This design was run with a modified .lib file in place of the original IHP SG13G2 PDK's. Gate delays, capacitances and power were changed (see the excerpt below), so these are not the results of the original IHP SG13G2. The PDK's .lef, .gds and wire RC files are unchanged.

## src/rtl/pipe_pkg.sv

```systemverilog
// Shared definitions for the pipeline stage latch: state encoding,
// control-bundle reset fill and an occupancy helper.
package pipe_pkg;

  // Latch state: nothing held, main entry held, main plus skid held.
  typedef enum logic [1:0] {
    EMPTY = 2'b00,
    FULL  = 2'b01,
    SKID  = 2'b11
  } pipeState_t;

  // Fill bit for the control bundle on reset and bubbles (all zeros).
  localparam logic CTRL_RST_FILL = 1'b0;

  // Entries held in each state: EMPTY=0, FULL=1, SKID=2.
  function automatic logic [1:0] occupancyOf(input pipeState_t s);
    return {s[1], s[0] & ~s[1]};
  endfunction

endpackage

```

## src/rtl/pipe_entry_reg.sv

```systemverilog
// One latch entry: valid flag plus control and data bundles.
// Reset zeroes everything; clear drops only the valid flag.
module pipe_entry_reg
  import pipe_pkg::*;
#(
  parameter int DATA_W = 16,
  parameter int CTRL_W = 8
) (
  input  logic              clk,
  input  logic              rst,
  input  logic              clear,
  input  logic              load,
  input  logic              dValid,
  input  logic [CTRL_W-1:0] dCtrl,
  input  logic [DATA_W-1:0] dData,
  output logic              qValid,
  output logic [CTRL_W-1:0] qCtrl,
  output logic [DATA_W-1:0] qData
);

  // Entry register: reset > clear > load; otherwise hold.
  always_ff @(posedge clk) begin
    if (rst) begin
      qValid <= 1'b0;
      qCtrl  <= {CTRL_W{CTRL_RST_FILL}};
      qData  <= '0;
    end else if (clear) begin
      qValid <= 1'b0;
    end else if (load) begin
      qValid <= dValid;
      qCtrl  <= dCtrl;
      qData  <= dData;
    end
  end

endmodule

```

## src/rtl/pipe_latch_skid.sv

```systemverilog
// Parametrised inter-stage pipeline latch with valid/ready handshake,
// one-entry skid buffer, flush, bubble masking and a stall counter.
module pipe_latch_skid
  import pipe_pkg::*;
#(
  parameter int DATA_W              = 16,
  parameter int CTRL_W              = 8,
  parameter bit ZERO_CTRL_ON_BUBBLE = 1'b1,
  parameter int CNT_W               = 8
) (
  input  logic              clk,
  input  logic              rst,
  input  logic              flush,
  input  logic              in_valid,
  output logic              in_ready,
  input  logic [DATA_W-1:0] in_data,
  input  logic [CTRL_W-1:0] in_ctrl,
  output logic              out_valid,
  input  logic              out_ready,
  output logic [DATA_W-1:0] out_data,
  output logic [CTRL_W-1:0] out_ctrl,
  output logic [1:0]        occupancy,
  output logic [CNT_W-1:0]  stall_cnt
);

  pipeState_t state, nextState;

  logic              mainValid, skidValid;
  logic [CTRL_W-1:0] mainCtrl, skidCtrl;
  logic [DATA_W-1:0] mainData, skidData;

  logic              mainLoad, mainClear, mainFromSkid;
  logic              skidLoad, skidClear;
  logic [CTRL_W-1:0] mainCtrlIn;
  logic [DATA_W-1:0] mainDataIn;

  // Ready comes only from the skid register, never from out_ready.
  assign in_ready  = !skidValid;
  assign out_valid = mainValid;
  assign out_data  = mainData;
  assign occupancy = occupancyOf(state);

  // Output control bundle, optionally masked to zero on bubbles.
  always_comb begin
    out_ctrl = mainCtrl;
    if (ZERO_CTRL_ON_BUBBLE && !mainValid)
      out_ctrl = {CTRL_W{CTRL_RST_FILL}};
  end

  // State register.
  always_ff @(posedge clk) begin
    if (rst) state <= EMPTY;
    else     state <= nextState;
  end

  // Next state and entry load/clear controls; flush overrides all moves.
  always_comb begin
    nextState    = state;
    mainLoad     = 1'b0;
    mainClear    = 1'b0;
    mainFromSkid = 1'b0;
    skidLoad     = 1'b0;
    skidClear    = 1'b0;
    case (state)
      EMPTY: begin
        if (in_valid) begin
          mainLoad  = 1'b1;
          nextState = FULL;
        end
      end
      FULL: begin
        if (out_ready && in_valid) begin
          mainLoad = 1'b1;
        end else if (out_ready) begin
          mainClear = 1'b1;
          nextState = EMPTY;
        end else if (in_valid) begin
          skidLoad  = 1'b1;
          nextState = SKID;
        end
      end
      SKID: begin
        if (out_ready) begin
          mainLoad     = 1'b1;
          mainFromSkid = 1'b1;
          skidClear    = 1'b1;
          nextState    = FULL;
        end
      end
      default: begin
        mainClear = 1'b1;
        skidClear = 1'b1;
        nextState = EMPTY;
      end
    endcase
    if (flush) begin
      mainLoad  = 1'b0;
      skidLoad  = 1'b0;
      mainClear = 1'b1;
      skidClear = 1'b1;
      nextState = EMPTY;
    end
  end

  // Main entry source: the skid beat when draining, else the input.
  always_comb begin
    mainCtrlIn = in_ctrl;
    mainDataIn = in_data;
    if (mainFromSkid) begin
      mainCtrlIn = skidCtrl;
      mainDataIn = skidData;
    end
  end

  pipe_entry_reg #(
    .DATA_W(DATA_W),
    .CTRL_W(CTRL_W)
  ) uMain (
    .clk    (clk),
    .rst    (rst),
    .clear  (mainClear),
    .load   (mainLoad),
    .dValid (1'b1),
    .dCtrl  (mainCtrlIn),
    .dData  (mainDataIn),
    .qValid (mainValid),
    .qCtrl  (mainCtrl),
    .qData  (mainData)
  );

  pipe_entry_reg #(
    .DATA_W(DATA_W),
    .CTRL_W(CTRL_W)
  ) uSkid (
    .clk    (clk),
    .rst    (rst),
    .clear  (skidClear),
    .load   (skidLoad),
    .dValid (1'b1),
    .dCtrl  (in_ctrl),
    .dData  (in_data),
    .qValid (skidValid),
    .qCtrl  (skidCtrl),
    .qData  (skidData)
  );

  // Saturating count of stalled output cycles; only rst clears it.
  always_ff @(posedge clk) begin
    if (rst)
      stall_cnt <= '0;
    else if (mainValid && !out_ready && (stall_cnt != '1))
      stall_cnt <= stall_cnt + CNT_W'(1);
  end

endmodule

```

## config.mk

```make
export PLATFORM = ihp-sg13g2
export DESIGN_NAME = pipe_latch_skid
export DESIGN_NICKNAME = d
export VERILOG_FILES = /design/src/rtl/pipe_pkg.sv /design/src/rtl/pipe_entry_reg.sv /design/src/rtl/pipe_latch_skid.sv
export SDC_FILE = /design/constraint.sdc
export NUM_CORES = 1
export LEC_CHECK = 0
export BUFFER_PORTS_ARGS = -buffer_cell sg13g2_buf_2
export CAP_MARGIN = 20
export CORE_ASPECT_RATIO = 1.25
export CORE_MARGIN = 25
export CORE_UTILIZATION = 30
export CTS_CLUSTER_SIZE = 5
export DETAILED_ROUTE_END_ITERATION = 8
export LIB_FILES = /design/modified/sg13g2_stdcell_typ_1p20V_25C.lib
export PLACE_DENSITY = 0.59
export REMOVE_ABC_BUFFERS = 1
export SYNTH_ARGS = -nofsm -noshare
export SYNTH_HDL_FRONTEND = slang
export SYNTH_HIERARCHICAL = 1
export SYNTH_SLANG_ARGS = --single-unit
export TNS_END_PERCENT = 100
```

## constraint.sdc

```tcl
create_clock -name clk -period 1.9 [get_ports clk]
set_clock_uncertainty 0.1 [all_clocks]
set_input_delay 0.19 -clock clk [delete_from_list [all_inputs] [get_ports clk]]
set_output_delay 0.19 -clock clk [all_outputs]
set_load 0.05 [all_outputs]
```

## ihp-sg13g2_excerpts/config.mk

```make
# Some lines of ihp-sg13g2/config.mk
# The design's config.mk overrides what is set with ?=.
export DONT_USE_CELLS += \
sg13g2_lgcp_1 \
sg13g2_sighold \
sg13g2_slgcp_1 \
sg13g2_dfrbp_2
export MIN_ROUTING_LAYER    ?= Metal2
export MAX_ROUTING_LAYER    ?= Metal5
```

## ihp-sg13g2_excerpts/tech.lef

```lef
# Some lines of ihp-sg13g2/lef/sg13g2_tech.lef
LAYER Metal2
  TYPE ROUTING ;
  DIRECTION VERTICAL ;
  PITCH 0.48 ;
  WIDTH 0.20 ;
END Metal2
LAYER Metal3
  TYPE ROUTING ;
  DIRECTION HORIZONTAL ;
  PITCH 0.42 ;
  WIDTH 0.20 ;
END Metal3
LAYER Metal4
  TYPE ROUTING ;
  DIRECTION VERTICAL ;
  PITCH 0.48 ;
  WIDTH 0.20 ;
END Metal4
LAYER Metal5
  TYPE ROUTING ;
  DIRECTION HORIZONTAL ;
  PITCH 0.42 ;
  WIDTH 0.20 ;
END Metal5
# Some lines of ihp-sg13g2/lef/sg13g2_stdcell.lef
SITE CoreSite
  CLASS CORE ;
  SIZE 0.48 BY 3.78 ;
END CoreSite
```

## ihp-sg13g2_excerpts/setRC.tcl

```tcl
# Some lines of ihp-sg13g2/setRC.tcl
# kohm/um and pF/um, for estimates until the routed wires are extracted.
set_layer_rc -layer Metal2 -resistance 2.53519E-03 -capacitance 1.69121E-04
set_layer_rc -layer Metal3 -resistance 1.54329E-03 -capacitance 1.82832E-04
set_layer_rc -layer Metal4 -resistance 6.31424E-04 -capacitance 1.66454E-04
set_layer_rc -layer Metal5 -resistance 6.84051E-04 -capacitance 8.57431E-05
set_wire_rc -signal -resistance 2.07259E-03 -capacitance 1.73072E-04
set_wire_rc -clock -resistance 2.48603E-03 -capacitance 1.44812E-04
```

## ihp-sg13g2_excerpts/modified/cells.lib

```liberty
/* modified .lib: these are not the original PDK's values */
/* Excerpt of the modified library that the flow read. Cells: for some kinds of gate, the type with
   the most instances after synthesis of the first run. It also covers part of the worst setup path
   after layout of the first run. Delay tables are given for some arcs of that path, cut to the rows
   and columns near its slews and loads. Of an arc's conditions, only those that set its delay on
   the path are kept. Further tables are examples, with their first few index points only.
   Everything else is left out. */
/* /design/modified/sg13g2_stdcell_typ_1p20V_25C.lib (modified) */
library (sg13g2_stdcell_typ_1p20V_25C) {
  delay_model : table_lookup;
  capacitive_load_unit (1,pf);
  leakage_power_unit : "1pW";
  time_unit : "1ns";
  voltage_unit : "1V";
  nom_voltage : 1.2;
  power_lut_template (POWER_7x7ds1) {
    variable_1 : input_transition_time;
    variable_2 : total_output_net_capacitance;
  }
  lu_table_template (TIMING_DELAY_7x7ds1) {
    variable_1 : input_net_transition;
    variable_2 : total_output_net_capacitance;
  }
  power_lut_template (passive_POWER_7x1ds1) {
    variable_1 : input_transition_time;
  }
  cell (sg13g2_a21oi_1) {
    area : 9.072;
    cell_leakage_power : 137.372;
    pin (Y) {
      direction : "output";
      function : "!((A1*A2)+B1)";
      timing () {
        related_pin : "A1";
        timing_sense : negative_unate;
        timing_type : combinational;
        cell_rise (TIMING_DELAY_7x7ds1) {
          index_1 ("0.0186, 0.0966, 0.174");
          index_2 ("0.001, 0.0234");
          values ( \
            "0.0281461, 0.107222", \
            "0.0435887, 0.126697", \
            "0.052042, 0.143071" \
          );
        }
      }
    }
    pin (A1) {
      direction : "input";
      capacitance : 0.00298378;
    }
    pin (A2) {
      direction : "input";
      capacitance : 0.003019;
    }
    pin (B1) {
      direction : "input";
      capacitance : 0.00284951;
    }
  }
  cell (sg13g2_and2_1) {
    area : 9.072;
    cell_leakage_power : 176.141;
    pin (X) {
      direction : "output";
      function : "(A*B)";
      timing () {
        related_pin : "A";
        timing_sense : positive_unate;
        timing_type : combinational;
        cell_rise (TIMING_DELAY_7x7ds1) {
          index_1 ("0.0186, 0.0966");
          index_2 ("0.001, 0.0234, 0.039");
          values ( \
            "0.0576788, 0.117521, 0.155543", \
            "0.0856839, 0.146373, 0.184329" \
          );
        }
      }
    }
    pin (A) {
      direction : "input";
      capacitance : 0.0029748;
    }
    pin (B) {
      direction : "input";
      capacitance : 0.00296726;
    }
  }
  cell (sg13g2_buf_1) {
    area : 7.2576;
    pin (X) {
      direction : "output";
      function : "A";
      timing () {
        related_pin : "A";
        timing_sense : positive_unate;
        timing_type : combinational;
        cell_rise (TIMING_DELAY_7x7ds1) {
          index_1 ("0.0966, 0.174, 0.3294");
          index_2 ("0.0234, 0.039, 0.0648");
          values ( \
            "0.123859, 0.160086, 0.219693", \
            "0.141747, 0.177905, 0.237612", \
            "0.168244, 0.204334, 0.263772" \
          );
        }
      }
    }
    pin (A) {
      direction : "input";
      capacitance : 0.00307821;
    }
  }
  cell (sg13g2_buf_2) {
    area : 9.072;
    cell_leakage_power : 259.609;
    pin (X) {
      direction : "output";
      function : "A";
      timing () {
        related_pin : "A";
        timing_sense : positive_unate;
        timing_type : combinational;
        cell_fall (TIMING_DELAY_7x7ds1) {
          index_1 ("0.0186, 0.0966");
          index_2 ("0.001, 0.0468");
          values ( \
            "0.0506696, 0.101731", \
            "0.0807828, 0.132924" \
          );
        }
      }
    }
    pin (A) {
      direction : "input";
      capacitance : 0.00356219;
    }
  }
  cell (sg13g2_dfrbpq_1) {
    area : 48.9888;
    cell_leakage_power : 423.728;
    pin (Q) {
      direction : "output";
      function : "IQ";
      timing () {
        related_pin : "CLK";
        timing_sense : non_unate;
        timing_type : rising_edge;
        cell_rise (TIMING_DELAY_7x7ds1) {
          index_1 ("0.0186, 0.0966");
          index_2 ("0.001, 0.0234");
          values ( \
            "0.106292, 0.150658", \
            "0.13184, 0.176597" \
          );
        }
      }
    }
    pin (CLK) {
      direction : "input";
      capacitance : 0.0034621;
      internal_power () {
        rise_power (passive_POWER_7x1ds1) {
          index_1 ("0.0186, 0.0966");
          values ( \
            "0.00950025, 0.00916803" \
          );
        }
      }
    }
    pin (D) {
      direction : "input";
      capacitance : 0.00177452;
    }
    pin (RESET_B) {
      direction : "input";
      capacitance : 0.00635832;
    }
    ff (IQ,IQN) {
      clear : "RESET_B'";
      clocked_on : "CLK";
      next_state : "D";
    }
  }
  cell (sg13g2_dlygate4sd3_1) {
    area : 16.3296;
    pin (X) {
      direction : "output";
      function : "A";
      timing () {
        related_pin : "A";
        timing_sense : positive_unate;
        timing_type : combinational;
        cell_fall (TIMING_DELAY_7x7ds1) {
          index_1 ("0.0186, 0.0966");
          index_2 ("0.001, 0.0234, 0.039");
          values ( \
            "0.297912, 0.362753, 0.395517", \
            "0.333722, 0.398544, 0.430878" \
          );
        }
      }
    }
    pin (A) {
      direction : "input";
      capacitance : 0.00204238;
    }
  }
  cell (sg13g2_inv_1) {
    area : 5.4432;
    cell_leakage_power : 68.6735;
    pin (Y) {
      direction : "output";
      function : "!(A)";
      timing () {
        related_pin : "A";
        timing_sense : negative_unate;
        timing_type : combinational;
        cell_rise (TIMING_DELAY_7x7ds1) {
          index_1 ("0.0186, 0.0966, 0.174");
          index_2 ("0.001, 0.0234, 0.039");
          values ( \
            "0.0191252, 0.0789541, 0.119167", \
            "0.0370451, 0.118462, 0.160278", \
            "0.0459971, 0.149758, 0.19645" \
          );
        }
      }
    }
    pin (A) {
      direction : "input";
      capacitance : 0.00283878;
    }
  }
  cell (sg13g2_mux2_1) {
    area : 18.144;
    cell_leakage_power : 231.559;
    pin (X) {
      direction : "output";
      function : "(!S*A0)+(S*A1)";
      internal_power () {
        related_pin : "S";
        rise_power (POWER_7x7ds1) {
          index_1 ("0.0186, 0.0966, 0.174");
          index_2 ("0.001, 0.0234");
          values ( \
            "0.00980291, 0.010214", \
            "0.00970426, 0.0100945", \
            "0.00967057, 0.00998431" \
          );
        }
      }
    }
    pin (A0) {
      direction : "input";
      capacitance : 0.00325324;
    }
    pin (A1) {
      direction : "input";
      capacitance : 0.00337499;
    }
    pin (S) {
      direction : "input";
      capacitance : 0.00590886;
    }
  }
  cell (sg13g2_mux2_2) {
    area : 19.9584;
    pin (X) {
      direction : "output";
      function : "(!S*A0)+(S*A1)";
      timing () {
        related_pin : "S";
        timing_sense : negative_unate;
        timing_type : combinational;
        when : "(A0 * !A1)";
        cell_fall (TIMING_DELAY_7x7ds1) {
          index_1 ("0.174, 0.3294");
          index_2 ("0.001, 0.0468");
          values ( \
            "0.109458, 0.149571", \
            "0.125086, 0.165176" \
          );
        }
      }
    }
    pin (A0) {
      direction : "input";
      capacitance : 0.00324333;
    }
    pin (A1) {
      direction : "input";
      capacitance : 0.00336407;
    }
    pin (S) {
      direction : "input";
      capacitance : 0.00589935;
    }
  }
  cell (sg13g2_nand2_1) {
    area : 7.2576;
    cell_leakage_power : 88.5577;
    pin (Y) {
      direction : "output";
      function : "!(A*B)";
      timing () {
        related_pin : "A";
        timing_sense : negative_unate;
        timing_type : combinational;
        cell_rise (TIMING_DELAY_7x7ds1) {
          index_1 ("0.0186, 0.0966");
          index_2 ("0.001, 0.0234, 0.039");
          values ( \
            "0.0118134, 0.0451674, 0.0676499", \
            "0.0227269, 0.0673468, 0.0906313" \
          );
        }
      }
    }
    pin (A) {
      direction : "input";
      capacitance : 0.00343426;
    }
    pin (B) {
      direction : "input";
      capacitance : 0.00354396;
    }
  }
  cell (sg13g2_nor2b_1) {
    area : 9.072;
    cell_leakage_power : 161.52;
    pin (Y) {
      direction : "output";
      function : "!(A+!B_N)";
      internal_power () {
        related_pin : "B_N";
        rise_power (POWER_7x7ds1) {
          index_1 ("0.0186, 0.0966, 0.174");
          index_2 ("0.001, 0.0234, 0.039");
          values ( \
            "0.00323072, 0.00335457, 0.00334572", \
            "0.00315695, 0.00331547, 0.00338484", \
            "0.00313226, 0.00327786, 0.00328291" \
          );
        }
      }
    }
    pin (A) {
      direction : "input";
      capacitance : 0.00382976;
    }
    pin (B_N) {
      direction : "input";
      capacitance : 0.00296837;
    }
  }
  cell (sg13g2_nor2b_2) {
    area : 12.7008;
    pin (Y) {
      direction : "output";
      function : "!(A+!B_N)";
      timing () {
        related_pin : "B_N";
        timing_sense : positive_unate;
        timing_type : combinational;
        cell_rise (TIMING_DELAY_7x7ds1) {
          index_1 ("0.174, 0.3294");
          index_2 ("0.0468, 0.078");
          values ( \
            "0.264258, 0.349803", \
            "0.300989, 0.386571" \
          );
        }
      }
    }
    pin (A) {
      direction : "input";
      capacitance : 0.00742986;
    }
    pin (B_N) {
      direction : "input";
      capacitance : 0.00351142;
    }
  }
  cell (sg13g2_o21ai_1) {
    area : 9.072;
    cell_leakage_power : 103.845;
    pin (Y) {
      direction : "output";
      function : "!((A1+A2)*B1)";
      timing () {
        related_pin : "A1";
        timing_sense : negative_unate;
        timing_type : combinational;
        cell_rise (TIMING_DELAY_7x7ds1) {
          index_1 ("0.0186, 0.0966, 0.174");
          index_2 ("0.001, 0.0234, 0.039");
          values ( \
            "0.0461206, 0.154303, 0.228379", \
            "0.0657903, 0.176662, 0.250934", \
            "0.07858, 0.195798, 0.270341" \
          );
        }
      }
    }
    pin (A1) {
      direction : "input";
      capacitance : 0.00313554;
    }
    pin (A2) {
      direction : "input";
      capacitance : 0.00310676;
    }
    pin (B1) {
      direction : "input";
      capacitance : 0.00298496;
    }
  }
  cell (sg13g2_or2_2) {
    area : 10.8864;
    cell_leakage_power : 203.424;
    pin (X) {
      direction : "output";
      function : "(A+B)";
      timing () {
        related_pin : "A";
        timing_sense : positive_unate;
        timing_type : combinational;
        cell_rise (TIMING_DELAY_7x7ds1) {
          index_1 ("0.0186, 0.0966, 0.174");
          index_2 ("0.001, 0.0468, 0.078");
          values ( \
            "0.0446069, 0.0925853, 0.121833", \
            "0.0724417, 0.120935, 0.150172", \
            "0.0914563, 0.141385, 0.170574" \
          );
        }
      }
    }
    pin (A) {
      direction : "input";
      capacitance : 0.0033894;
    }
    pin (B) {
      direction : "input";
      capacitance : 0.00315141;
    }
  }
  cell (sg13g2_tiehi) {
    area : 7.2576;
    cell_leakage_power : 71.4213;
    pin (L_HI) {
      direction : "output";
      function : "1";
    }
  }
}
```

(results with the modified .lib)
### Use of the excerpt's cells after synthesis of the first run

Cells by type
* nor2b_1: count 96, total area 870.9 sq um
* mux2_1: count 66, total area 1197.5 sq um
* dfrbpq_1: count 60, total area 2939.3 sq um
* and2_1: count 13, total area 117.9 sq um
* mux2_2: count 10, total area 199.6 sq um
* a21oi_1: count 10, total area 90.7 sq um
* buf_2: count 8, total area 72.6 sq um
* inv_1: count 8, total area 43.5 sq um
* nand2_1: count 7, total area 50.8 sq um
* nor2b_2: count 3, total area 38.1 sq um
* buf_1: count 3, total area 21.8 sq um
* tiehi: count 3, total area 21.8 sq um
* o21ai_1: count 2, total area 18.1 sq um
* or2_2: count 1, total area 10.9 sq um
* types not in the excerpt (13): count 39, total area 618.7 sq um
* all cells: count 329, total area 6312.3 sq um

### Worst setup path after layout of the first run, arc by arc

With extracted wires. A load is pins plus wire; the timer also models wire resistance, so a delay can differ from the table's value at that load.

* kind: input-to-reg
* input arrival: 0.1900 ns

Arcs
* dlygate4sd3_1: pins A->X, edge in and out fall->fall, input wire delay 0.0000 ns, slew at the input 0.0001 ns, fanout 1, load 0.0071 pF, cell delay 0.3071 ns
* buf_2: pins A->X, edge in and out fall->fall, input wire delay 0.0001 ns, slew at the input 0.0401 ns, fanout 5, load 0.0232 pF, cell delay 0.0838 ns
* nor4_1: pins C->Y, edge in and out fall->rise, input wire delay 0.0003 ns, slew at the input 0.0396 ns, fanout 2, load 0.0140 pF, cell delay 0.2465 ns
* nor2b_2: pins B_N->Y, edge in and out rise->rise, input wire delay 0.0002 ns, slew at the input 0.2689 ns, fanout 8, load 0.0597 pF, cell delay 0.3212 ns
* buf_1: pins A->X, edge in and out rise->rise, input wire delay 0.0015 ns, slew at the input 0.2433 ns, fanout 8, load 0.0615 pF, cell delay 0.2410 ns
* mux2_2: pins S->X, edge in and out rise->fall, input wire delay 0.0002 ns, slew at the input 0.2115 ns, fanout 1, load 0.0048 pF, cell delay 0.1166 ns

* data arrival time: 1.5084 ns
* data required time: 1.9955 ns
* setup slack: 0.4870 ns

(results with the modified .lib)
==> impl_metrics.json, run 1 <==
{
  "status": "finished with violations",
  "failed_checks": "fanout limit",
  "ys_seq_elements": 60,
  "setup_viol": 0,
  "drv_fanout": 1,
  "clock_path_buffers": 2,
  "highest_layer": "Metal4",
  "io_pins": 65,
  "endpoint": "uSkid/qCtrl[4]",
  "clkSlewWorstSetupHoldPaths_ns": 0.02,
  "cts_htree_levels": 4,
  "holdWs_ns": 0.0117,
  "diodes": 0,
  "p_int_mw": 2.40,
  "drv_slew": 0,
  "core_area_mm2": 0.0205,
  "antenna_found_initial": 0,
  "p_sw_mw": 0.698,
  "insertion_delay_ns": 0.28,
  "firstDrtPassIters": 4,
  "finalHoldViolCount": 0,
  "drtAntennaViolNets": 0,
  "start_util": 0.308,
  "vias_per_cell": 5.01,
  "route.metal4.wl_um": 208,
  "vias": 2448,
  "pwr-share-clk": 0.452,
  "wl_metal2_um": 6080,
  "grt_max_degree": 17,
  "die_area_mm2": 0.0381,
  "hpwl_um": 8950,
  "crit_arrival_ns": 1.51,
  "rrSetupSlack_ns": 0.54,
  "finalNetCount": 516,
  "die_w_um": 180,
  "final_cell_mix": "nor2b_1, buf_2, mux2_1, tiehi, dfrbpq_1",
  "worst_pin_slew_ns": 0.269,
  "peakVddDrop_mv": 5.56,
  "fmax_ghz": 0.708,
  "p_sw_frac": 0.225,
  "worst_hold_path_type": "input pin to flop",
  "combPwrFrac": 0.063,
  "period_minus_slack_ns": 1.41,
  "worstSetupEndpointType": "flop",
  "numCtsBuffers": 17,
  "grt_setup_unrepaired": "false",
  "rows": 42,
  "grt_first_pass_wirelength_um": 17900,
  "crit_required_ns": 2.00,
  "tap_cells": 0,
  "relSlewSlack": 0.893,
  "fp.dieH_um": 212,
  "synth_cell_types": 27,
  "area_growth_pct": 27.6,
  "crit_fanout": 8,
  "route.metal3.wl_um": 5140,
  "wl_um": 11400,
  "track_usage": 0.0431,
  "p_leak_nw": 1010,
  "r2r_cells": 6,
  "ys_seq_area_frac": 0.466,
  "critPathLaunchType": "input pin",
  "grt.overflow.total": 0,
  "synth.cell_area_mm2": 0.00631,
  "synth_cells": 329,
  "fin_tns_setup_ns": 0,
  "drtIter0Drc": 106,
  "detail_route.drc_violations": 0,
  "post_drt_wl_per_cell_um": 23.4,
  "crit_type": "input pin to flop",
  "r2r_end": "uSkid/qCtrl[4]",
  "cts.sinks": 60,
  "worstHoldPathCells": 3,
  "seq_power_share": 0.486,
  "first_global_vias": 2706,
  "drive_above_1_share": 0.209,
  "timing.rr.start": "state[1]",
  "cts_tree": "done",
  "portBuffers": 64,
  "finalCritPeriodShare": 0.744,
  "maxCapViolations": 0,
  "layout_commonest_cell": "nor2b_1",
  "cts-root-buf": "buf_8",
  "place_congestion": 0.497,
  "syn_area_per_cell_um2": 19.2,
  "critPathLaunch": "flush",
  "p_per_area_mw_per_mm2": 385,
  "synth_warnings": 5,
  "nFillCells": 1293
}
-- worst min path at each step --
stage	startpoint	end	slack [ns]
floorplan	state[0]	state[1]	0.10
global placement	stall_cnt[0]	stall_cnt[0]	0.11
detailed placement	stall_cnt[0]	stall_cnt[0]	0.11
CTS	in_data[10]	uSkid/qData[10]	0.0003
global route	in_data[6]	uSkid/qData[6]	0.003
finish	in_ctrl[7]	uSkid/qCtrl[7]	0.01
-- Yosys cell counts --
library cell / count / area share
and4_1: 1 / 0.0023
a21o_1: 1 / 0.0020
nand3_1: 2 / 0.0029
and2_1: 13 / 0.019
nor2_1: 8 / 0.0092
nor2b_1: 96 / 0.14
buf_16: 4 / 0.029
nor2b_2: 3 / 0.0060
buf_2: 8 / 0.011
mux2_2: 10 / 0.032
and3_1: 2 / 0.0040
inv_1: 8 / 0.0069
nand2b_1: 1 / 0.0014
nand2_1: 7 / 0.0080
buf_8: 6 / 0.022
nor4_2: 1 / 0.0034
nor3_1: 8 / 0.011
o21ai_1: 2 / 0.0029
buf_1: 3 / 0.0034
nand3b_1: 1 / 0.0020
mux2_1: 66 / 0.19
tiehi: 3 / 0.0034
a21oi_1: 10 / 0.014
buf_4: 2 / 0.0046
or2_2: 1 / 0.0017
nor4_1: 2 / 0.0034
dfrbpq_1: 60 / 0.47
-- power groups by stage --
stage                     clock, mW  sequential, mW  combinational (mW)
final                          1.40            1.50               0.194
after global routing           1.49            1.51               0.215
after CTS                      1.43            1.50               0.194
after detailed placement          0            1.52               0.184
after global placement            0            1.51               0.183
after floorplan                   0            1.53              0.0964
-- sequential cells by signal (all words and copies together) (netlist names) --
| register | count |
|---|---|
| uMain/qData | 16 |
| uSkid/qValid | 1 |
| stall_cnt | 8 |
| uMain/qValid | 1 |
| state | 2 |
| uSkid/qCtrl | 8 |
| uSkid/qData | 16 |
| uMain/qCtrl | 8 |
-- cell families after synthesis --
kind of cell           share of synthesized area
multiplexers                               0.221
flip-flops                                 0.466
other                                    0.00345
AO/OA/AOI/OAI                             0.0193
buffers and inverters                     0.0776
AND/OR/NAND/NOR                            0.213
-- metrics by stage --
step / cells / power, mW / utilization / setup slack, ns / cell area, µm²
global placement: 457 / 1.70 / 0.346 / 0.523 / 7090
floorplan: 365 / 1.63 / - / 0.547 / 6290
CTS: 487 / 3.13 / 0.391 / 0.474 / 8020
finish: 489 / 3.10 / 0.393 / 0.487 / 8050
global route: 489 / 3.21 / 0.393 / 0.400 / 8050
detailed placement: 457 / 1.70 / 0.346 / 0.485 / 7090
-- area by class of cell --
cell class	count	area, µm²	area share
Clock buffer	21	786	0.0976
Multi-Input combinational cell	235	2860	0.355
Inverter	8	43.5	0.00541
Timing Repair Buffer	103	973	0.121
Tie cell	62	450	0.0559
Sequential cell	60	2940	0.365
-- what timing repair did --
item / CTS / global route
setup buffers: 0 / 0
hold buffers: 9 / 2
gates resized for setup: 0 / 0
endpoints found under the hold margin: 9 / 2
-- routing by layer --
metal / vias to the layer above / global-route usage
Metal5: - / 0
Metal4: 0 / 0
Metal3: 30 / 0.0694
Metal2: 1032 / 0.106
Metal1: 1386 / -
-- critical path, stage by stage --
cell,delay (ns)
dlygate4sd3_1,0.31
buf_2,0.08
nor4_1,0.25
nor2b_2,0.32
buf_1,0.24
mux2_2,0.12
No activity file was read; power rests on OpenSTA's default activity.
==> run 2: changes to the inputs <==
- clock period: 1.9 -> 1.4 ns (I/O delays scaled with it)
(results with the modified .lib)
==> impl_metrics.json, run 2 (same netlist as run 1, synthesis figures left out) <==
{
  "status": "finished with violations",
  "failed_checks": "fanout limit",
  "hpwl_um": 9080,
  "critPathLaunchType": "input pin",
  "cts_htree_levels": 4,
  "stdcell_area_mm2": 0.00840,
  "grt_first_pass_wirelength_um": 18000,
  "final_cell_mix": "nor2b_1, buf_2, mux2_1, tiehi, dfrbpq_1",
  "drv_slew": 0,
  "fin_tns_setup_ns": 0,
  "diodes": 0,
  "crit_fanout": 8,
  "relSlewSlack": 0.879,
  "drtAntennaViolNets": 0,
  "p_sw_frac": 0.228,
  "cts_tree": "done",
  "detail_route.drc_violations": 0,
  "place_congestion": 0.499,
  "p_per_area_mw_per_mm2": 505,
  "die_area_mm2": 0.0381,
  "track_usage": 0.0435,
  "first_global_vias": 2731,
  "vias": 2519,
  "clock_path_buffers": 2,
  "firstDrtPassIters": 4,
  "fp.dieH_um": 212,
  "holdWs_ns": 0.112,
  "instances_no_fill": 510,
  "p_int_mw": 3.27,
  "combPwrFrac": 0.068,
  "setup_viol": 0,
  "pwr-share-clk": 0.451,
  "wl_um": 11600,
  "grt.overflow.total": 0,
  "portBuffers": 64,
  "p_leak_nw": 992,
  "cts_setup_buffers": 0,
  "place_inst": 460,
  "p_sw_mw": 0.966,
  "tap_cells": 0,
  "finalCritPeriodShare": 0.938,
  "nFillCells": 1273,
  "start_util": 0.308,
  "drv_fanout": 1,
  "max_stage_delay_ns": 0.32,
  "cts.sinks": 60,
  "finalNetCount": 537,
  "insertion_delay_ns": 0.28,
  "dpl_worst_slack_ns": 0.110,
  "grt_max_degree": 17,
  "core_area_mm2": 0.0205,
  "peakVddDrop_mv": 7.62,
  "fmax_ghz": 0.762,
  "numCtsBuffers": 17,
  "cts-root-buf": "buf_8",
  "worst_pin_slew_ns": 0.305,
  "antenna_found_initial": 0,
  "power_mw": 4.24,
  "reg_top3": "uMain/qData x16, uSkid/qData x16",
  "path_buf_inv": 3,
  "post_drt_wl_per_cell_um": 22.7,
  "die_w_um": 180,
  "period_minus_slack_ns": 1.31,
  "finalHoldViolCount": 0,
  "cts_hold_buffers": 29,
  "area_growth_pct": 33.1,
  "crit_type": "input pin to flop",
  "seq_power_share": 0.482,
  "grt_setup_unrepaired": "false",
  "crit_required_ns": 1.50,
  "drive_above_1_share": 0.214,
  "vias_per_cell": 4.94,
  "worstSetupEndpointType": "flop",
  "io_pins": 65,
  "rows": 42,
  "fin_util": 0.410,
  "cpMaxStageDelayCell": "dlygate4sd3_1",
  "clkSlewWorstSetupHoldPaths_ns": 0.02,
  "placed_area_mm2": 0.00714,
  "path_cells": "dlygate4sd3_1 > buf_2 > nor4_1 > nor2b_2 > buf_4 > mux2_1",
  "layout_commonest_cell": "nor2b_1",
  "crit_family": "simple AND/OR/NAND/NOR gates",
  "drtIter0Drc": 63,
  "maxCapViolations": 0,
  "worst_hold_path_type": "input pin to flop",
  "crit_arrival_ns": 1.41,
  "cts_resized": 0,
  "finalWorstSetupSlack_ns": 0.0873
}
## run 2: cell count changes in the layout (fill, tap and decap cells not counted)
| cell | before | now |
|---|---|---|
| buf_4 | 1 | 2 |
| buf_8 | 1 | 2 |
| buf_2 | 69 | 74 |
| dlygate4sd3_1 | 11 | 29 |
| buf_1 | 26 | 22 |
## run 2: routing by layer
| layer | routed length, µm | up-vias | global-route usage |
|---|---|---|---|
| Metal4 | 84 | 0 | 0 |
| Metal1 | - | 1427 | - |
| Metal3 | 5320 | 18 | 0.0728 |
| Metal5 | 0 | - | 0 |
| Metal2 | 6150 | 1074 | 0.104 |
## run 2: area by class of cell
| class | instances | area (µm²) | area share |
|---|---|---|---|
| tie | 62 | 450 | 0.0536 |
| inverter | 8 | 43.5 | 0.00518 |
| sequential | 60 | 2940 | 0.350 |
| timing repair buffer | 124 | 1320 | 0.157 |
| clock buffer | 21 | 786 | 0.0935 |
| multi-input combinational | 235 | 2860 | 0.341 |
## run 2: tightest hold or removal path, cell delays in order
cell and delay [ns]:
buf_2 0.06, inv_1 0.05, nor4_1 0.08, mux2_2 0.08
and2_1 0.06
## run 2: worst paths after layout
| path | from | to | slack [ns] | depth (start not counted) |
|---|---|---|---|---|
| max | flush | uSkid/qData[10] | 0.09 | 6 |
| min reg2reg | stall_cnt[0] | stall_cnt[0] | 0.11 | 2 |
| min | in_valid | uSkid/qValid | 0.11 | 5 |
| max reg2reg | state[1] | uSkid/qData[10] | 0.13 | 6 |
## run 2: power groups by stage
stage	clock [mW]	sequential, mW	combinational (mW)
after floorplan	0	2.08	0.131
after global placement	0	2.06	0.250
after detailed placement	0	2.06	0.253
after CTS	1.96	2.04	0.290
after global routing	2.03	2.04	0.317
final	1.91	2.04	0.288
==> run 3: changes to the inputs <==
- CORE_ASPECT_RATIO: 1.25 -> 1.75
- CTS_CLUSTER_DIAMETER: unset -> 150
- PLACE_DENSITY: 0.59 -> 0.49
(results with the modified .lib)
==> impl_metrics.json, run 3 (same netlist as run 1, synthesis figures left out) <==
{
  "status": "finished with violations",
  "failed_checks": "fanout limit",
  "fmax_ghz": 0.804,
  "worstSetupEndpointType": "flop",
  "core_area_mm2": 0.0206,
  "grt_first_pass_wirelength_um": 18900,
  "post_drt_wl_per_cell_um": 23.1,
  "critPathLaunchType": "input pin",
  "cts_tree": "done",
  "cts_htree_levels": 4,
  "wl_um": 11800,
  "relSlewSlack": 0.867,
  "die_area_mm2": 0.0386,
  "worst_hold_path_type": "input pin to flop",
  "crit_required_ns": 1.50,
  "rows": 50,
  "cts.sinks": 60,
  "insertion_delay_ns": 0.27,
  "layout_commonest_cell": "nor2b_1",
  "numCtsBuffers": 17,
  "detail_route.drc_violations": 0,
  "portBuffers": 64,
  "clock_path_buffers": 2,
  "drive_above_1_share": 0.219,
  "crit_type": "input pin to flop",
  "crit_fanout": 8,
  "peakVddDrop_mv": 8.75,
  "fin_tns_setup_ns": 0,
  "start_util": 0.307,
  "path_cells": "dlygate4sd3_1 > buf_2 > inv_1 > nor4_1 > nor2b_2 > buf_8 > mux2_2",
  "power_mw": 4.24,
  "vias_per_cell": 4.93,
  "worstHoldPathCells": 4,
  "crit_arrival_ns": 1.34,
  "setup_viol": 0,
  "first_global_vias": 2854,
  "clkSlewWorstSetupHoldPaths_ns": 0.02,
  "drv_slew": 0,
  "grt.overflow.total": 0,
  "fin_util": 0.411,
  "place_congestion": 0.486,
  "grt_max_degree": 17,
  "drv_fanout": 1,
  "antenna_found_initial": 0,
  "max_stage_delay_ns": 0.34,
  "maxCapViolations": 0,
  "p_per_area_mw_per_mm2": 501,
  "io_pins": 65,
  "track_usage": 0.0449,
  "diodes": 0,
  "finalNetCount": 538,
  "final_cell_mix": "nor2b_1, buf_2, mux2_1, tiehi, dfrbpq_1",
  "firstDrtPassIters": 4,
  "cts_setup_buffers": 0,
  "drtAntennaViolNets": 0,
  "cts-root-buf": "buf_8",
  "area_growth_pct": 34.2,
  "nFillCells": 1282,
  "vias": 2518,
  "p_leak_nw": 994,
  "reg_top3": "uMain/qData x16, uSkid/qData x16",
  "finalHoldViolCount": 0,
  "drtIter0Drc": 136,
  "die_w_um": 160,
  "worst_pin_slew_ns": 0.333,
  "period_minus_slack_ns": 1.24,
  "hpwl_um": 9330,
  "r2r_cells": 6,
  "cpMaxStageDelayCell": "nor2b_2",
  "fp.dieH_um": 242,
  "tap_cells": 0,
  "grt_setup_unrepaired": "false",
  "finalCritPeriodShare": 0.889,
  "holdWs_ns": 0.0137
}
[run 3: cell types whose count changed in the layout (fill, tap and decap cells not counted)]
cell / previous run / this run
buf_1: 22 / 20
buf_2: 74 / 73
buf_8: 2 / 6
[run 3: critical path: cells and delay by family]
| kind | cells | cell delay, ns |
|---|---|---|
| multiplexers | 1 | 0.09 |
| buffers and inverters | 4 | 0.54 |
| AND/OR/NAND/NOR | 2 | 0.57 |
[run 3: layout make-up]
type	instances	area [µm²]	share of cell area
Sequential cell	60	2940	0.347
Multi-Input combinational cell	235	2860	0.338
Timing Repair Buffer	125	1390	0.164
Clock buffer	21	786	0.0927
Tie cell	62	450	0.0531
Inverter	8	43.5	0.00514
[run 3: path summary, 6_finish.rpt]
| check | start | end | slack [ns] |
|---|---|---|---|
| worst max register to register | state[1] | uSkid/qCtrl[6] | 0.19 |
| worst max-delay path | in_valid | uSkid/qCtrl[6] | 0.16 |
| worst min register to register | stall_cnt[0] | stall_cnt[0] | 0.12 |
| worst min-delay path | out_ready | stall_cnt[0] | 0.01 |
[run 3: power breakdown]
part           internal (mW)  switching [mW]
registers               2.03          0.0111
clock network           1.11           0.796
logic                  0.133           0.159
[run 3: timing repair]
item / 4_1_cts / 5_1_grt
gates resized for setup: 0 / 0
hold buffers: 29 / 0
endpoints found under the hold margin: 39 / 0
[run 3: per-stage QoR]
step                instances  instance area (µm²)  setup WS [ns]
floorplan                 365                 6290         0.0469
global placement          461                 7210          0.145
detailed placement        461                 7210          0.154
CTS                       511                 8470          0.136
global route              511                 8470         0.0755
finish                    511                 8470          0.156
[run 3: routing by layer]
layer | vias to the layer above | global-route usage | routed length [µm]
Metal1 | 1437 | - | -
Metal2 | 1058 | 0.120 | 6860
Metal3 | 23 | 0.0658 | 4850
Metal4 | 0 | 0 | 73
Metal5 | - | 0 | 0
